<file path="src/rtl/mult_dispatcher_pkg.sv">
// Shared types for the multiplier dispatcher: FSM states and the queued operand pair.
package mult_pkg;

  localparam int TAMANO_DEF = 8;

  typedef enum logic [2:0] {IDLE, ISSUE, ARM, WAIT} disp_state_t;

  typedef struct packed {
    logic [TAMANO_DEF-1:0] A;
    logic [TAMANO_DEF-1:0] B;
  } operand_pair_t;

endpackage

</file>
<file path="src/rtl/mult_dispatcher_sync_fifo.sv">
// Small synchronous FIFO with registered pointers; push is accepted at full only alongside a pop.
module sync_fifo #(
  parameter int WIDTH = 16,
  parameter int DEPTH = 4
) (
  input  logic             clk_i,
  input  logic             reset_i,
  input  logic             push_i,
  input  logic             pop_i,
  input  logic [WIDTH-1:0] din_i,
  output logic [WIDTH-1:0] dout_o,
  output logic             full_o,
  output logic             empty_o
);

  localparam int AW = $clog2(DEPTH);
  localparam int CW = AW + 1;

  logic [WIDTH-1:0] mem_q [DEPTH];
  logic [AW-1:0]    wrPtr_q, wrPtr_d;
  logic [AW-1:0]    rdPtr_q, rdPtr_d;
  logic [CW-1:0]    count_q, count_d;
  logic             doPush, doPop;

  assign full_o  = (count_q == CW'(DEPTH));
  assign empty_o = (count_q == '0);
  assign dout_o  = mem_q[rdPtr_q];
  assign doPush  = push_i && (!full_o || pop_i);
  assign doPop   = pop_i && !empty_o;

  always_comb begin
    wrPtr_d = wrPtr_q;
    rdPtr_d = rdPtr_q;
    count_d = count_q;
    if (doPush) wrPtr_d = wrPtr_q + 1'b1;
    if (doPop)  rdPtr_d = rdPtr_q + 1'b1;
    if (doPush && !doPop)      count_d = count_q + 1'b1;
    else if (!doPush && doPop) count_d = count_q - 1'b1;
  end

  always_ff @(posedge clk_i) begin
    if (reset_i) begin
      wrPtr_q <= '0;
      rdPtr_q <= '0;
      count_q <= '0;
    end else begin
      wrPtr_q <= wrPtr_d;
      rdPtr_q <= rdPtr_d;
      count_q <= count_d;
    end
  end

  // Storage carries no reset; only pointers and occupancy define validity.
  always_ff @(posedge clk_i) begin
    if (doPush) mem_q[wrPtr_q] <= din_i;
  end

endmodule

</file>
<file path="src/rtl/mult_dispatcher.sv">
// Front end for the shift-and-add multiplier: queues operand pairs, runs one job at a time,
// holds the product in a single result slot, and flags jobs that never finish.
module mult_dispatcher
  import mult_pkg::*;
#(
  parameter int tamano     = TAMANO_DEF,
  parameter int FIFO_DEPTH = 4,
  parameter int TIMEOUT    = 64
) (
  input  logic                CLOCK,
  input  logic                RESET,
  input  logic                IN_VALID,
  output logic                IN_READY,
  input  logic [tamano-1:0]   IN_A,
  input  logic [tamano-1:0]   IN_B,
  output logic [tamano-1:0]   MULT_A,
  output logic [tamano-1:0]   MULT_B,
  output logic                MULT_START,
  input  logic                MULT_END,
  input  logic [2*tamano-1:0] MULT_S,
  output logic                OUT_VALID,
  input  logic                OUT_READY,
  output logic [2*tamano-1:0] OUT_S,
  output logic                ERR,
  output logic [7:0]          JOB_CNT
);

  localparam int PAIR_W = 2 * tamano;
  localparam int TMR_W  = $clog2(TIMEOUT + 1);
  localparam logic [TMR_W-1:0] TIMER_LAST = TMR_W'(TIMEOUT - 1);

  disp_state_t         state_q, state_d;
  logic [tamano-1:0]   opA_q, opA_d, opB_q, opB_d;
  logic [TMR_W-1:0]    timer_q, timer_d;
  logic                outValid_q, outValid_d;
  logic [PAIR_W-1:0]   outS_q, outS_d;
  logic                err_q, err_d;
  logic [7:0]          jobCnt_q, jobCnt_d;
  logic                fifoFull, fifoEmpty, fifoPop;
  logic [PAIR_W-1:0]   fifoDout;

  sync_fifo #(.WIDTH(PAIR_W), .DEPTH(FIFO_DEPTH)) uFifo (
    .clk_i   (CLOCK),
    .reset_i (RESET),
    .push_i  (IN_VALID && IN_READY),
    .pop_i   (fifoPop),
    .din_i   ({IN_A, IN_B}),
    .dout_o  (fifoDout),
    .full_o  (fifoFull),
    .empty_o (fifoEmpty)
  );

  assign IN_READY   = !fifoFull;
  assign MULT_A     = opA_q;
  assign MULT_B     = opB_q;
  assign MULT_START = (state_q == ISSUE);
  assign OUT_VALID  = outValid_q;
  assign OUT_S      = outS_q;
  assign ERR        = err_q;
  assign JOB_CNT    = jobCnt_q;

  // Timer reads 0 in ISSUE and k in the k-th cycle after START; a job still waiting when
  // it would reach TIMEOUT is dropped. ARM exists to skip a stale END from the last job.
  always_comb begin
    state_d    = state_q;
    opA_d      = opA_q;
    opB_d      = opB_q;
    timer_d    = timer_q;
    outValid_d = outValid_q && !OUT_READY;
    outS_d     = outS_q;
    err_d      = err_q;
    jobCnt_d   = jobCnt_q;
    fifoPop    = 1'b0;
    case (state_q)
      IDLE: begin
        timer_d = '0;
        if (!fifoEmpty && !outValid_q) begin
          fifoPop = 1'b1;
          opA_d   = fifoDout[PAIR_W-1:tamano];
          opB_d   = fifoDout[tamano-1:0];
          state_d = ISSUE;
        end
      end
      ISSUE: begin
        timer_d = timer_q + 1'b1;
        state_d = ARM;
      end
      ARM: begin
        timer_d = timer_q + 1'b1;
        state_d = WAIT;
      end
      WAIT: begin
        timer_d = timer_q + 1'b1;
        if (MULT_END) begin
          outS_d     = MULT_S;
          outValid_d = 1'b1;
          jobCnt_d   = jobCnt_q + 8'd1;
          state_d    = IDLE;
        end else if (timer_q == TIMER_LAST) begin
          err_d   = 1'b1;
          state_d = IDLE;
        end
      end
      default: state_d = IDLE;
    endcase
  end

  always_ff @(posedge CLOCK) begin
    if (RESET) begin
      state_q    <= IDLE;
      opA_q      <= '0;
      opB_q      <= '0;
      timer_q    <= '0;
      outValid_q <= 1'b0;
      outS_q     <= '0;
      err_q      <= 1'b0;
      jobCnt_q   <= '0;
    end else begin
      state_q    <= state_d;
      opA_q      <= opA_d;
      opB_q      <= opB_d;
      timer_q    <= timer_d;
      outValid_q <= outValid_d;
      outS_q     <= outS_d;
      err_q      <= err_d;
      jobCnt_q   <= jobCnt_d;
    end
  end

endmodule
</file>
<file path="config.mk">
export PLATFORM = ihp-sg13g2
export DESIGN_NAME = mult_dispatcher
export DESIGN_NICKNAME = d
export VERILOG_FILES = /design/src/rtl/mult_dispatcher_pkg.sv /design/src/rtl/mult_dispatcher_sync_fifo.sv /design/src/rtl/mult_dispatcher.sv
export SDC_FILE = /design/constraint.sdc
export NUM_CORES = 1
export LEC_CHECK = 0
export BUFFER_PORTS_ARGS = -buffer_cell sg13g2_buf_2
export CAP_MARGIN = 30
export CORE_ASPECT_RATIO = 2
export CORE_MARGIN = 30
export CORE_UTILIZATION = 55
export DETAILED_ROUTE_END_ITERATION = 16
export GPL_TIMING_DRIVEN = 0
export PLACE_DENSITY = 0.81
export SKIP_CTS_REPAIR_TIMING = 1
export SLEW_MARGIN = 10
export SYNTH_ARGS = -nofsm -noshare
export SYNTH_HDL_FRONTEND = slang
export SYNTH_HIERARCHICAL = 1
export SYNTH_SLANG_ARGS = --single-unit
</file>
<file path="constraint.sdc">
create_clock -name CLOCK -period 2.4 [get_ports CLOCK]
set_input_delay 0.48 -clock CLOCK [delete_from_list [all_inputs] [get_ports CLOCK]]
set_output_delay 0.48 -clock CLOCK [all_outputs]
set_load 0.1 [all_outputs]
</file>
<file path="ihp-sg13g2_excerpts/config.mk">
# From ihp-sg13g2/config.mk (excerpt)
# A value set with ?= is a default, which the design's own settings replace.
export DONT_USE_CELLS += \
sg13g2_lgcp_1 \
sg13g2_sighold \
sg13g2_slgcp_1 \
sg13g2_dfrbp_2
export IO_PLACER_V ?= Metal2
export IO_PLACER_H ?= Metal3
export MIN_ROUTING_LAYER    ?= Metal2
export MAX_ROUTING_LAYER    ?= Metal5
</file>
<file path="ihp-sg13g2_excerpts/tech.lef">
# From ihp-sg13g2/lef/sg13g2_tech.lef (excerpt)
LAYER Metal1
  TYPE ROUTING ;
  DIRECTION HORIZONTAL ;
  PITCH 0.42 ;
  WIDTH 0.16 ;
END Metal1
LAYER Metal2
  TYPE ROUTING ;
  DIRECTION VERTICAL ;
  PITCH 0.48 ;
  WIDTH 0.20 ;
END Metal2
LAYER Metal3
  TYPE ROUTING ;
  DIRECTION HORIZONTAL ;
  PITCH 0.42 ;
  WIDTH 0.20 ;
END Metal3
LAYER Metal4
  TYPE ROUTING ;
  DIRECTION VERTICAL ;
  PITCH 0.48 ;
  WIDTH 0.20 ;
END Metal4
LAYER Metal5
  TYPE ROUTING ;
  DIRECTION HORIZONTAL ;
  PITCH 0.42 ;
  WIDTH 0.20 ;
END Metal5
# From ihp-sg13g2/lef/sg13g2_stdcell.lef (excerpt)
SITE CoreSite
  CLASS CORE ;
  SIZE 0.48 BY 3.78 ;
END CoreSite
</file>
<file path="ihp-sg13g2_excerpts/setRC.tcl">
# From ihp-sg13g2/setRC.tcl (excerpt)
# Resistance in kohm and capacitance in pF, per um of wire. Final timing uses extracted values instead.
set_layer_rc -layer Metal2 -resistance 2.53519E-03 -capacitance 1.69121E-04
set_layer_rc -layer Metal3 -resistance 1.54329E-03 -capacitance 1.82832E-04
set_layer_rc -layer Metal4 -resistance 6.31424E-04 -capacitance 1.66454E-04
set_layer_rc -layer Metal5 -resistance 6.84051E-04 -capacitance 8.57431E-05
set_wire_rc -signal -resistance 2.07259E-03 -capacitance 1.73072E-04
set_wire_rc -clock -resistance 2.48603E-03 -capacitance 1.44812E-04
</file>
<file path="ihp-sg13g2_excerpts/cells.lib">
/* An excerpt, not the whole library; the values are those that the flow read. It holds, for a
   selection of cell families, the type with the most total area after synthesis (run 1). Some cells
   of the worst setup path after synthesis (run 1) are included. Delay tables are given for some
   arcs of that path, cut to the rows and columns near its slews and loads. Other cells, attributes
   and tables are omitted. */
/* ihp-sg13g2/lib/sg13g2_stdcell_typ_1p20V_25C.lib */
library (sg13g2_stdcell_typ_1p20V_25C) {
  delay_model : table_lookup;
  capacitive_load_unit (1,pf);
  leakage_power_unit : "1pW";
  time_unit : "1ns";
  voltage_unit : "1V";
  nom_temperature : 25;
  nom_voltage : 1.2;
  operating_conditions (sg13g2_stdcell_typ_1p20V_25C) {
    process : 1;
    temperature : 25;
    voltage : 1.2;
  }
  lu_table_template (TIMING_DELAY_7x7ds1) {
    variable_1 : input_net_transition;
    variable_2 : total_output_net_capacitance;
  }
  cell (sg13g2_a21oi_1) {
    area : 9.072;
    cell_leakage_power : 114.477;
    pin (Y) {
      direction : "output";
      function : "!((A1*A2)+B1)";
      max_capacitance : 0.3;
    }
    pin (A1) {
      direction : "input";
      capacitance : 0.00301392;
    }
    pin (A2) {
      direction : "input";
      capacitance : 0.00304949;
    }
    pin (B1) {
      direction : "input";
      capacitance : 0.00287829;
    }
  }
  cell (sg13g2_buf_8) {
    area : 23.5872;
    pin (X) {
      direction : "output";
      function : "A";
      max_capacitance : 2.4;
      timing () {
        related_pin : "A";
        timing_sense : positive_unate;
        timing_type : combinational;
        cell_rise (TIMING_DELAY_7x7ds1) {
          index_1 ("0.0186, 0.0966, 0.174, 0.3294, 0.6408");
          index_2 ("0.001, 0.1872, 0.312");
          values ( \
            "0.0558704, 0.128711, 0.172578", \
            "0.0936785, 0.167695, 0.211413", \
            "0.118276, 0.194256, 0.23788", \
            "0.153844, 0.234287, 0.277558", \
            "0.202884, 0.292883, 0.335451" \
          );
        }
      }
    }
    pin (A) {
      direction : "input";
      capacitance : 0.00856578;
    }
  }
  cell (sg13g2_dfrbpq_1) {
    area : 48.9888;
    cell_leakage_power : 510.516;
    pin (Q) {
      direction : "output";
      function : "IQ";
      max_capacitance : 0.3;
    }
    pin (CLK) {
      direction : "input";
      capacitance : 0.00276968;
    }
    pin (D) {
      direction : "input";
      capacitance : 0.00141962;
    }
    pin (RESET_B) {
      direction : "input";
      capacitance : 0.00508666;
    }
    ff (IQ,IQN) {
      clear : "RESET_B'";
      clocked_on : "CLK";
      next_state : "D";
    }
  }
  cell (sg13g2_inv_4) {
    area : 10.8864;
    pin (Y) {
      direction : "output";
      function : "!(A)";
      max_capacitance : 1.2;
      timing () {
        related_pin : "A";
        timing_sense : negative_unate;
        timing_type : combinational;
        cell_rise (TIMING_DELAY_7x7ds1) {
          index_1 ("0.0966, 0.174, 0.3294");
          index_2 ("0.001, 0.0936, 0.156");
          values ( \
            "0.031066, 0.126824, 0.17191", \
            "0.0379709, 0.16034, 0.210845", \
            "0.0459545, 0.212193, 0.275806" \
          );
        }
      }
    }
    pin (A) {
      direction : "input";
      capacitance : 0.0112211;
    }
  }
  cell (sg13g2_mux2_1) {
    area : 18.144;
    cell_leakage_power : 246.339;
    pin (X) {
      direction : "output";
      function : "(!S*A0)+(S*A1)";
      max_capacitance : 0.3;
    }
    pin (A0) {
      direction : "input";
      capacitance : 0.00278055;
    }
    pin (A1) {
      direction : "input";
      capacitance : 0.00288461;
    }
    pin (S) {
      direction : "input";
      capacitance : 0.00505031;
    }
  }
  cell (sg13g2_nand2_1) {
    area : 7.2576;
    cell_leakage_power : 81.2456;
    pin (Y) {
      direction : "output";
      function : "!(A*B)";
      max_capacitance : 0.3;
    }
    pin (A) {
      direction : "input";
      capacitance : 0.00288593;
    }
    pin (B) {
      direction : "input";
      capacitance : 0.00297812;
    }
  }
  cell (sg13g2_nand2_2) {
    area : 10.8864;
    pin (Y) {
      direction : "output";
      function : "!(A*B)";
      max_capacitance : 0.6;
      timing () {
        related_pin : "A";
        timing_sense : negative_unate;
        timing_type : combinational;
        cell_fall (TIMING_DELAY_7x7ds1) {
          index_1 ("0.0186, 0.0966, 0.174");
          index_2 ("0.001, 0.0468, 0.078");
          values ( \
            "0.027759, 0.128487, 0.194985", \
            "0.0486642, 0.169885, 0.237191", \
            "0.0604594, 0.205843, 0.277278" \
          );
        }
      }
    }
    pin (A) {
      direction : "input";
      capacitance : 0.00559162;
    }
    pin (B) {
      direction : "input";
      capacitance : 0.00571313;
    }
  }
  cell (sg13g2_nor2_1) {
    area : 7.2576;
    cell_leakage_power : 82.9235;
    pin (Y) {
      direction : "output";
      function : "!(A+B)";
      max_capacitance : 0.3;
    }
    pin (A) {
      direction : "input";
      capacitance : 0.00304068;
    }
    pin (B) {
      direction : "input";
      capacitance : 0.00291906;
    }
  }
  cell (sg13g2_o21ai_1) {
    area : 9.072;
    pin (Y) {
      direction : "output";
      function : "!((A1+A2)*B1)";
      max_capacitance : 0.3;
      timing () {
        related_pin : "A2";
        timing_sense : negative_unate;
        timing_type : combinational;
        cell_fall (TIMING_DELAY_7x7ds1) {
          index_1 ("0.0186, 0.0966");
          index_2 ("0.001, 0.0234");
          values ( \
            "0.0393224, 0.133673", \
            "0.0625656, 0.168741" \
          );
        }
      }
    }
    pin (A1) {
      direction : "input";
      capacitance : 0.00337155;
    }
    pin (A2) {
      direction : "input";
      capacitance : 0.0033406;
    }
    pin (B1) {
      direction : "input";
      capacitance : 0.00320963;
    }
  }
  cell (sg13g2_or2_1) {
    area : 9.072;
    pin (X) {
      direction : "output";
      function : "(A+B)";
      max_capacitance : 0.3;
      timing () {
        related_pin : "B";
        timing_sense : positive_unate;
        timing_type : combinational;
        cell_rise (TIMING_DELAY_7x7ds1) {
          index_1 ("0.0186, 0.0966");
          index_2 ("0.001, 0.0234");
          values ( \
            "0.0521907, 0.117816", \
            "0.0863646, 0.152687" \
          );
        }
      }
    }
    pin (A) {
      direction : "input";
      capacitance : 0.00246875;
    }
    pin (B) {
      direction : "input";
      capacitance : 0.00229712;
    }
  }
}
</file>
## Use of the excerpt's cells after synthesis (run 1)

Instances and area:

| library cell | number | area (um2) |
|---|---|---|
| dfrbpq_1 | 124 | 6074.6 |
| mux2_1 | 52 | 943.5 |
| nand2_1 | 71 | 515.3 |
| a21oi_1 | 39 | 353.8 |
| nor2_1 | 29 | 210.5 |
| buf_8 | 3 | 70.8 |
| o21ai_1 | 6 | 54.4 |
| or2_1 | 2 | 18.1 |
| inv_4 | 1 | 10.9 |
| nand2_2 | 1 | 10.9 |
| other types (24) | 108 | 1716.4 |
| all cells | 436 | 9979.2 |

## Slew, load and delay along the worst setup path after synthesis (run 1)

Ideal clock, no wire load.

- Kind: reg2reg
- Clock arrival at the launching flip-flop: 0.0000 ns

Arc by arc:

| library cell | pins | edge in and out | input slew (ns) | fanout | output load (pF) | arc delay (ns) |
|---|---|---|---|---|---|---|
| dfrbpq_1 | CLK to Q | rise to fall | 0.0000 | 3 | 0.1060 | 0.3830 |
| nor2_1 | A to Y | fall to rise | 0.3252 | 2 | 0.0092 | 0.1612 |
| nand2_2 | A to Y | rise to fall | 0.1280 | 8 | 0.0308 | 0.1386 |
| inv_4 | A to Y | fall to rise | 0.1154 | 8 | 0.0304 | 0.0652 |
| buf_8 | A to X | rise to rise | 0.0538 | 16 | 0.0475 | 0.0913 |
| or2_1 | B to X | rise to rise | 0.0382 | 2 | 0.0071 | 0.0786 |
| o21ai_1 | A2 to Y | rise to fall | 0.0418 | 3 | 0.0159 | 0.1111 |
| nor3_2 | C to Y | fall to rise | 0.1312 | 7 | 0.0392 | 0.2601 |
| buf_8 | A to X | rise to rise | 0.2811 | 10 | 0.0510 | 0.1640 |
| mux2_1 | S to X | rise to fall | 0.0492 | 1 | 0.0014 | 0.1530 |

- Data arrival time: 1.6060 ns
- Data required time: 2.2784 ns
- Path slack: 0.6724 ns

==> flow_summary_export.csv, run 1 <==
group,metric,value,unit
critical_path,critPathTopFamily,"buffers and inverters",
cts,insertion_delay,0.36,ns
floorplanning,row_count,50,
logic_synthesis,yosys-top-cells-area,"dfrbpq_1, mux2_1, mux4_1",
global_routing,antenna_found_initial,0,
worst_hold_path,hp-class,"in -> reg",
cts,htreeDepth,5,
sta,drv_fanout,1,
logic_synthesis,ys_types,34,
floorplanning,taps,0,
finish,multi_input_area,3630,sq um
sta,final.min_clock_period,2.24,ns
finish,fin_nets,763,
logic_synthesis,netlist_instances,436,
floorplanning,io_pins,81,
sta,max_freq,447,MHz
cts,tritoncts,"done",
critical_path,crit_required,2.64,ns
sta,hold_viol,0,
drt,drt_first_pass_iters,4,
critical_path,arrival,2.47,ns
logic_synthesis,synthTopCellsByCount,"dfrbpq_1, nand2_1, mux2_1",
place,dpl.cell_count,657,
finish,fillers,710,
logic_synthesis,ys.flop_type,"dfrbpq_1",
critical_path,critPathCaptureType,"flop",
global_routing,grt_pass1_wl,30800,um
place,placed_area,11700,sq um
drt,wl_metal4,780,um
critical_path,path_max_fanout,8,
sta,skew,0.00571,ns
logic_synthesis,yosysMostFrequentCell,"dfrbpq_1",
drt,route.layer.metal2.wl,12100,um
power,p_leak,387,nW
finish,area_growth,34.6,%
logic_synthesis,yosys_warnings,4,
drt,dr_wl_metal3,7960,um
cts,cts-buffers-inserted,49,
drt,post_drt_via_cell_ratio,5.60,
place,finalWeightedCongestion,0.563,
drt,drcViolationCount,0,
sta,slew_violations,0,
floorplanning,core,17900,sq um
cts,clkTransAtPathRegs,0.02,ns
drt,drtIter0Drc,218,
flow_run,drv_cap,0,
sta,setup_viol,0,
critical_path,critPathMaxStageDelay,0.23,ns
floorplanning,die_width,155,um
critical_path,critPathKind,"reg -> reg",
sta,tightest_slew,0.467,ns
sta,fin_crit_sh,0.933,
sta,slew_headroom,0.814,
global_routing,grt_pass1_vias,4178,
cts,cts_buffer_depth,3,
logic_synthesis,yosys.area.top_type,"dfrbpq_1",
drt,antenna_left,0,
critical_path,crit_slowest_cell,"nor3_2",
drt,wl_per_cell,28.6,um
sta,whs,0.265,ns
outcome,violations,"fanout limit",
floorplanning,fp.dieH,250,um
drt,routed_wl,20800,um
finish,seq_area,6070,sq um
power,pwr_density_cell,516,nW/um^2
cts,clk_root_buffer_cell,"buf_8",
finish,drive_gt1_frac,0.234,
logic_synthesis,netlist_area,9980,sq um
global_routing,grt_max_degree,17,
critical_path,crit_path_start_kind,"flop",
place,hpwl,15600,um
outcome,status,"finished with violations",
global_routing,grt_usage,0.0734,
critical_path,cp_cell_sequence,"buf_1 > nor3_2 > nor2_1 > nand2_2 > inv_4 > buf_8 > buf_1 > or2_1 > o21ai_1 > nor3_2 > buf_8 > buf_2 > mux2_1",
global_routing,grt-ovfl-total,0,
floorplanning,die_area,38900,sq um
finish,fin_area,13400,sq um
floorplanning,start_util,0.558,
finish,n_antenna_cell,0,
logic_synthesis,ys_seq_elements,124,
logic_synthesis,yosysSeqAreaShare,0.609,
logic_synthesis,yosysTopAreaCellShare,0.609,
finish,fin_util,0.752,
cts,cts_sinks,124,
finish,final_cells,728,
power,ir_worst_vdd,11.1,mV
drt,vias,4074,
logic_synthesis,syn_area_per_cell,22.9,sq um
place,port_buffers,80,
critical_path,path_buf_inv,6,
==> metrics by stage <==
step                      setup TNS [ns]  power, mW  worst slack, ns
final                                  0       6.93            0.162
after global routing             -0.0149       7.12         -0.00483
after CTS                          -3.77       6.93           -0.202
after detailed placement           -2.57       4.18           -0.132
after global placement                 0       4.11            0.454
after floorplan                        0       3.96            0.672
==> layout by cell type, fill, tap and decap left out, types with 2 or more instances in the layout <==
master	count
mux2_1	52
nand2_1	71
xor2_1	7
nand3_1	6
or2_1	2
dfrbpq_1	124
nor3_2	5
tiehi	124
and2_1	2
nor4_1	3
buf_1	39
mux2_2	12
xnor2_1	11
nand2b_1	4
nor2_2	2
buf_2	90
buf_4	3
inv_1	10
buf_8	38
a21oi_1	39
mux4_1	16
nor2_1	29
nor2b_1	7
buf_16	16
o21ai_1	6
==> sequential cells by signal, indices dropped and copies added (netlist names), 2 cells and up, named ones only <==
signal         flops
uFifo/mem_q       64
OUT_S             16
JOB_CNT            8
MULT_A             8
MULT_B             8
timer_q            7
uFifo/count_q      3
state_q            2
uFifo/rdPtr_q      2
uFifo/wrPtr_q      2
==> worst reg2reg max path, stage by stage (launching register included) <==
cell	delay (ns)
dfrbpq_1	0.19
buf_1	0.17
nor3_2	0.10
nor2_1	0.12
nand2_2	0.17
inv_4	0.10
buf_8	0.09
buf_1	0.16
or2_1	0.13
o21ai_1	0.14
nor3_2	0.23
buf_8	0.14
buf_2	0.17
mux2_1	0.21
==> worst paths after layout <==
path	slack [ns]	from	end	depth (start not counted)
setup / recovery	0.16	uFifo/count_q[1]$_SDFFE_PP0P_	uFifo/mem_q[0][6]$_DFFE_PP_	13
hold / removal	0.26	RESET	flop	2
setup reg to reg	0.16	uFifo/count_q[1]$_SDFFE_PP0P_	uFifo/mem_q[0][6]$_DFFE_PP_	13
hold reg to reg	0.30	OUT_S[10]$_SDFFE_PP0P_	OUT_S[10]$_SDFFE_PP0P_	2
==> routing by layer <==
metal / global-route usage / part of all wire / vias to the layer above
Metal5: 0 / 0 / -
Metal4: 0.00106 / 0.037 / 0
Metal3: 0.0984 / 0.38 / 119
Metal2: 0.207 / 0.58 / 1860
Metal1: - / - / 2095
==> power breakdown <==
part | internal, mW | switching [mW]
clock | 1.98 | 0.769
combinational | 0.343 | 0.363
sequential | 3.33 | 0.154
==> logic make-up (layout without fill, tap and decap cells) <==
logic type	after synthesis	after routing	synth area share
flops	124	124	0.609
other cells	2	124	0.00145
xor+xnor	18	18	0.0262
compound gates	46	46	0.0422
buf+inv	27	197	0.0271
mux	80	80	0.180
simple gates	139	139	0.115
==> area by class of cell <==
type | count | area share
buffer | 20 | 0.0169
tie | 124 | 0.0670
clock buffer | 49 | 0.112
multi-input combinational | 283 | 0.270
clock inverter | 4 | 0.00162
timing repair buffer | 117 | 0.0770
sequential | 124 | 0.452
inverter | 7 | 0.00324
Note: power is estimated with default switching activity, not from simulation.
==> run 2: changes to the inputs <==
==> constraint.sdc (replaced) <==
create_clock -name CLOCK -period 2.4 [get_ports CLOCK]
set_input_delay 0.12 -clock CLOCK [delete_from_list [all_inputs] [get_ports CLOCK]]
set_output_delay 0.12 -clock CLOCK [all_outputs]
set_load 0.1 [all_outputs]
==> run 2 against run 1 <==
Against the previous run:
- the flow still finishes with violations (fanout limit)
- sequential share of layout area down 1.8 points
- highest routed layer unchanged
- hold slack lost 0.24 ns
- power increased by 0.67%
- non-clock buffer count up 34
- global-route usage is the same
- core utilization is 3.1 points higher
- register-to-register slack hardly changed
- clock skew increased by 0.00099 ns
- first-iteration DRC count up 13%
- wire length grew 5.3%
- critical path depth unchanged
- final cell count rose by 4.7%
==> flow_summary_export.csv, run 2 (synthesis results as in run 1) <==
group,metric,value,unit
worst_hold_path,hp-class,"in -> reg",
flow_run,drv_cap,0,
finish,area_growth,40.2,%
drt,wl_metal4,844,um
outcome,violations,"fanout limit",
cts,clk_root_buffer_cell,"buf_8",
global_routing,grt_pass1_vias,4178,
cts,cts-buffers-inserted,49,
critical_path,path_max_fanout,8,
sta,tightest_slew,0.455,ns
sta,whs,0.0206,ns
finish,fin_nets,797,
sta,slew_headroom,0.818,
sta,slew_violations,0,
drt,post_drt_via_cell_ratio,5.57,
cts,cts_sinks,124,
global_routing,grt_pass1_wl,30800,um
finish,n_antenna_cell,0,
sta,final.min_clock_period,2.25,ns
global_routing,grt-ovfl-total,0,
critical_path,arrival,2.49,ns
drt,drcViolationCount,0,
critical_path,critPathKind,"reg -> reg",
sta,timing.final.ws_setup,0.152,ns
finish,drive_gt1_frac,0.223,
floorplanning,die_area,38900,sq um
sta,fin_crit_sh,0.937,
critical_path,crit_path_start_kind,"flop",
power,pwr_density_cell,499,nW/um^2
drt,drtIter0Drc,246,
sta,hold_viol,0,
critical_path,critPathCaptureType,"flop",
global_routing,grt_usage,0.0734,
power,p_leak,371,nW
place,finalWeightedCongestion,0.563,
worst_hold_path,hold_start,"MULT_END",
critical_path,crit_start,"uFifo/count_q[1]$_SDFFE_PP0P_",
cts,htreeDepth,5,
power,ir_worst_vdd,6.55,mV
drt,drt_first_pass_iters,4,
finish,mostFrequentLayoutCells,"dfrbpq_1, tiehi, buf_2",
sta,skew,0.00670,ns
sta,setup_tns,0,ns
drt,wl_per_cell,28.8,um
floorplanning,core,17900,sq um
cts,clkTransAtPathRegs,0.02,ns
floorplanning,row_count,50,
critical_path,crit_required,2.64,ns
drt,vias,4248,
finish,final_cells,762,
drt,route.layer.metal2.wl,12900,um
critical_path,reg2reg_from,"uFifo/count_q[1]$_SDFFE_PP0P_",
floorplanning,die_width,155,um
place,placed_area,11700,sq um
sta,drv_fanout,1,
cts,cts_buffer_depth,3,
place,hpwl,15600,um
drt,routed_wl,21900,um
floorplanning,io_pins,81,
finish,fin_area,14000,sq um
floorplanning,start_util,0.558,
floorplanning,fp.dieH,250,um
power,total_power,6.98,mW
cts,tritoncts,"done",
finish,largest_reg_flops,64,
drt,dr_wl_metal3,8230,um
place,dpl.cell_count,657,
global_routing,grt_max_degree,17,
floorplanning,taps,0,
finish,fin_util,0.783,
place,port_buffers,80,
cts,insertion_delay,0.36,ns
drt,antenna_left,0,
global_routing,antenna_found_initial,0,
place,pre_cts_ws,-0.132,ns
outcome,status,"finished with violations",
sta,max_freq,445,MHz
sta,setup_viol,0,
finish,largest_register,"uFifo/mem_q",
[run 2: changes by cell type in the layout (fill, tap and decap cells not counted)]
cell,before,now
dlygate4sd3_1,0,34
[run 2: worst paths after layout]
path	endpoint	slack, ns	depth (start not counted)
worst min-delay path	state_q[0]$_SDFFE_PP0P_	0.02	4
worst max-delay path	uFifo/mem_q[0][12]$_DFFE_PP_	0.15	13
worst min register to register	MULT_B[2]$_SDFFE_PP0P_	0.30	2
worst max register to register	uFifo/mem_q[0][12]$_DFFE_PP_	0.15	13
[run 2: power by group]
| part | internal, mW | switching (mW) | total (mW) |
|---|---|---|---|
| sequential | 3.33 | 0.153 | 3.48 |
| combinational | 0.373 | 0.370 | 0.743 |
| clock | 1.98 | 0.780 | 2.76 |
[run 2: critical path, cell delays in order, from the launching register on]
cell and delay, ns:
dfrbpq_1 0.18, buf_1 0.17, nor3_2 0.10, nor2_1 0.12, nand2_2 0.17, inv_4 0.10
buf_8 0.09, buf_1 0.16, or2_1 0.13, o21ai_1 0.14, nor3_2 0.23, buf_8 0.14
buf_2 0.18, mux2_1 0.20
[run 2: final cells by class]
class / count / area [sq um]
Tie cell: 124 / 900
Multi-Input combinational cell: 283 / 3630
Clock buffer: 49 / 1500
Sequential cell: 124 / 6070
Buffer: 20 / 227
Fill cell: 636 / 3880
Timing Repair Buffer: 151 / 1590
Inverter: 7 / 43.5
Clock inverter: 4 / 21.8
[run 2: routing by layer]
layer,up-vias,share of wire,global-route usage
Metal1,2160,-,-
Metal2,1971,0.59,0.207
Metal3,117,0.37,0.0984
Metal4,0,0.038,0.00106
Metal5,-,0,0
==> run 3: changes to the inputs <==
--- a/config.mk
+++ b/config.mk
@@ -13,6 +13,7 @@
 export DETAILED_ROUTE_END_ITERATION = 16
 export GPL_TIMING_DRIVEN = 0
 export PLACE_DENSITY = 0.81
+export RECOVER_POWER = 25
 export SKIP_CTS_REPAIR_TIMING = 1
 export SLEW_MARGIN = 10
 export SYNTH_ARGS = -nofsm -noshare
==> run 3 against run 2 <==
Against the previous run:
- the run still ends with fanout limit unresolved
- critical path type unchanged
- largest cell class unchanged
- register-to-register slack hardly changed
- setup slack better by 0.013 ns
- hold slack worse by 0.0017 ns
- count of clock-buffer cells in the layout stayed put
- clock power hardly changed
- clock skew is 0.00056 ns lower
- via count is 0.31% lower
- largest power group unchanged
- non-clock buffer count stayed put
- first-iteration DRC count is 3.3% lower
==> flow_summary_export.csv, run 3 (synthesis results as in run 1) <==
group,metric,value,unit
outcome,status,"finished with violations",
outcome,violations,"fanout limit",
floorplanning,fp.dieH,250,um
worst_hold_path,hp-class,"in -> reg",
critical_path,path_max_fanout,8,
finish,fin_area,13900,sq um
floorplanning,die_width,155,um
sta,timing.final.ws_setup,0.164,ns
sta,hold_viol,0,
cts,htreeDepth,5,
worst_hold_path,hold_start,"MULT_END",
place,hpwl,15600,um
critical_path,crit_path_start_kind,"flop",
global_routing,grt_max_degree,17,
place,pre_cts_ws,-0.132,ns
global_routing,grt-ovfl-total,0,
power,total_power,6.96,mW
sta,tightest_slew,0.449,ns
finish,fin_nets,797,
drt,post_drt_via_cell_ratio,5.56,
drt,drcViolationCount,0,
floorplanning,row_count,50,
drt,drtIter0Drc,238,
cts,clkTransAtPathRegs,0.02,ns
global_routing,grt_pass1_wl,30800,um
finish,mostFrequentLayoutCells,"dfrbpq_1, tiehi, buf_1",
finish,n_antenna_cell,0,
drt,antenna_left,0,
place,port_buffers,80,
power,pwr_density_cell,501,nW/um^2
finish,drive_gt1_frac,0.168,
flow_run,drv_cap,0,
global_routing,grt_usage,0.0734,
floorplanning,core,17900,sq um
drt,vias,4235,
global_routing,antenna_found_initial,0,
sta,drv_fanout,1,
critical_path,critPathKind,"reg -> reg",
critical_path,critPathCaptureType,"flop",
finish,fillers,663,
finish,largest_reg_flops,64,
cts,clk_root_buffer_cell,"buf_8",
finish,largest_register,"uFifo/mem_q",
cts,cts-buffers-inserted,49,
floorplanning,die_area,38900,sq um
sta,max_freq,447,MHz
sta,final.min_clock_period,2.24,ns
sta,slew_violations,0,
cts,cts_sinks,124,
drt,drt_first_pass_iters,4,
global_routing,grt_pass1_vias,4178,
sta,setup_viol,0,
critical_path,crit_required,2.64,ns
power,ir_worst_vdd,6.58,mV
sta,skew,0.00614,ns
cts,cts_buffer_depth,3,
drt,wl_per_cell,28.7,um
sta,setup_tns,0,ns
place,finalWeightedCongestion,0.563,
critical_path,arrival,2.47,ns
cts,insertion_delay,0.36,ns
critical_path,crit_start,"uFifo/count_q[1]$_SDFFE_PP0P_",
floorplanning,start_util,0.558,
sta,fin_crit_sh,0.932,
cts,tritoncts,"done",
floorplanning,taps,0,
finish,area_growth,39.4,%
floorplanning,io_pins,81,
power,p_leak,369,nW
place,placed_area,11700,sq um
sta,slew_headroom,0.821,
drt,routed_wl,21900,um
critical_path,reg2reg_from,"uFifo/count_q[1]$_SDFFE_PP0P_",
## run 3: cell count changes in the layout (fill, tap and decap cells not counted)
cell   delta
buf_1    +42
buf_2    -42
## run 3: critical path: stages (launching register included)
cell,delay (ns)
dfrbpq_1,0.18
buf_1,0.17
nor3_2,0.10
nor2_1,0.12
nand2_2,0.17
inv_4,0.10
buf_8,0.09
buf_1,0.15
or2_1,0.13
o21ai_1,0.14
nor3_2,0.23
buf_8,0.14
buf_2,0.18
mux2_1,0.20
## run 3: worst paths after layout
path                                       end  slack [ns]  depth (start not counted)
hold / removal         state_q[0]$_SDFFE_PP0P_        0.02                          4
hold reg to reg               ERR$_SDFFE_PP0P_        0.29                          2
setup reg to reg  uFifo/mem_q[0][12]$_DFFE_PP_        0.16                         13
setup / recovery  uFifo/mem_q[0][12]$_DFFE_PP_        0.16                         13
## run 3: layout make-up
cell class,instances,area [sq um],area share
sequential,124,6070,0.437
multi-input combinational,283,3630,0.261
timing repair buffer,151,1510,0.109
clock buffer,49,1500,0.108
tie,124,900,0.0647
buffer,20,227,0.0163
inverter,7,43.5,0.00313
clock inverter,4,21.8,0.00157
## run 3: metal layers
layer	up-vias	routed length, um	GRT usage
Metal5	-	0	0
Metal4	0	990	0.00106
Metal3	109	8170	0.0984
Metal2	1971	12700	0.207
Metal1	2155	-	-
## run 3: report_power, final
part | total [mW] | internal (mW) | switching [mW]
clock | 2.75 | 1.98 | 0.777
combinational | 0.733 | 0.365 | 0.368
sequential | 3.48 | 3.33 | 0.152
total | 6.96 | 5.67 | 1.30
## run 3: through the flow
stage / std cells / hold WS (ns) / util
3_5_place_dp: 657 / 0.279 / 0.656
4_1_cts: 710 / -0.0966 / 0.742
3_3_place_gp: 638 / 0.277 / 0.649
5_1_grt: 762 / 0.0162 / 0.778
2_1_floorplan: 558 / 0.173 / -
6_report: 762 / 0.0188 / 0.778
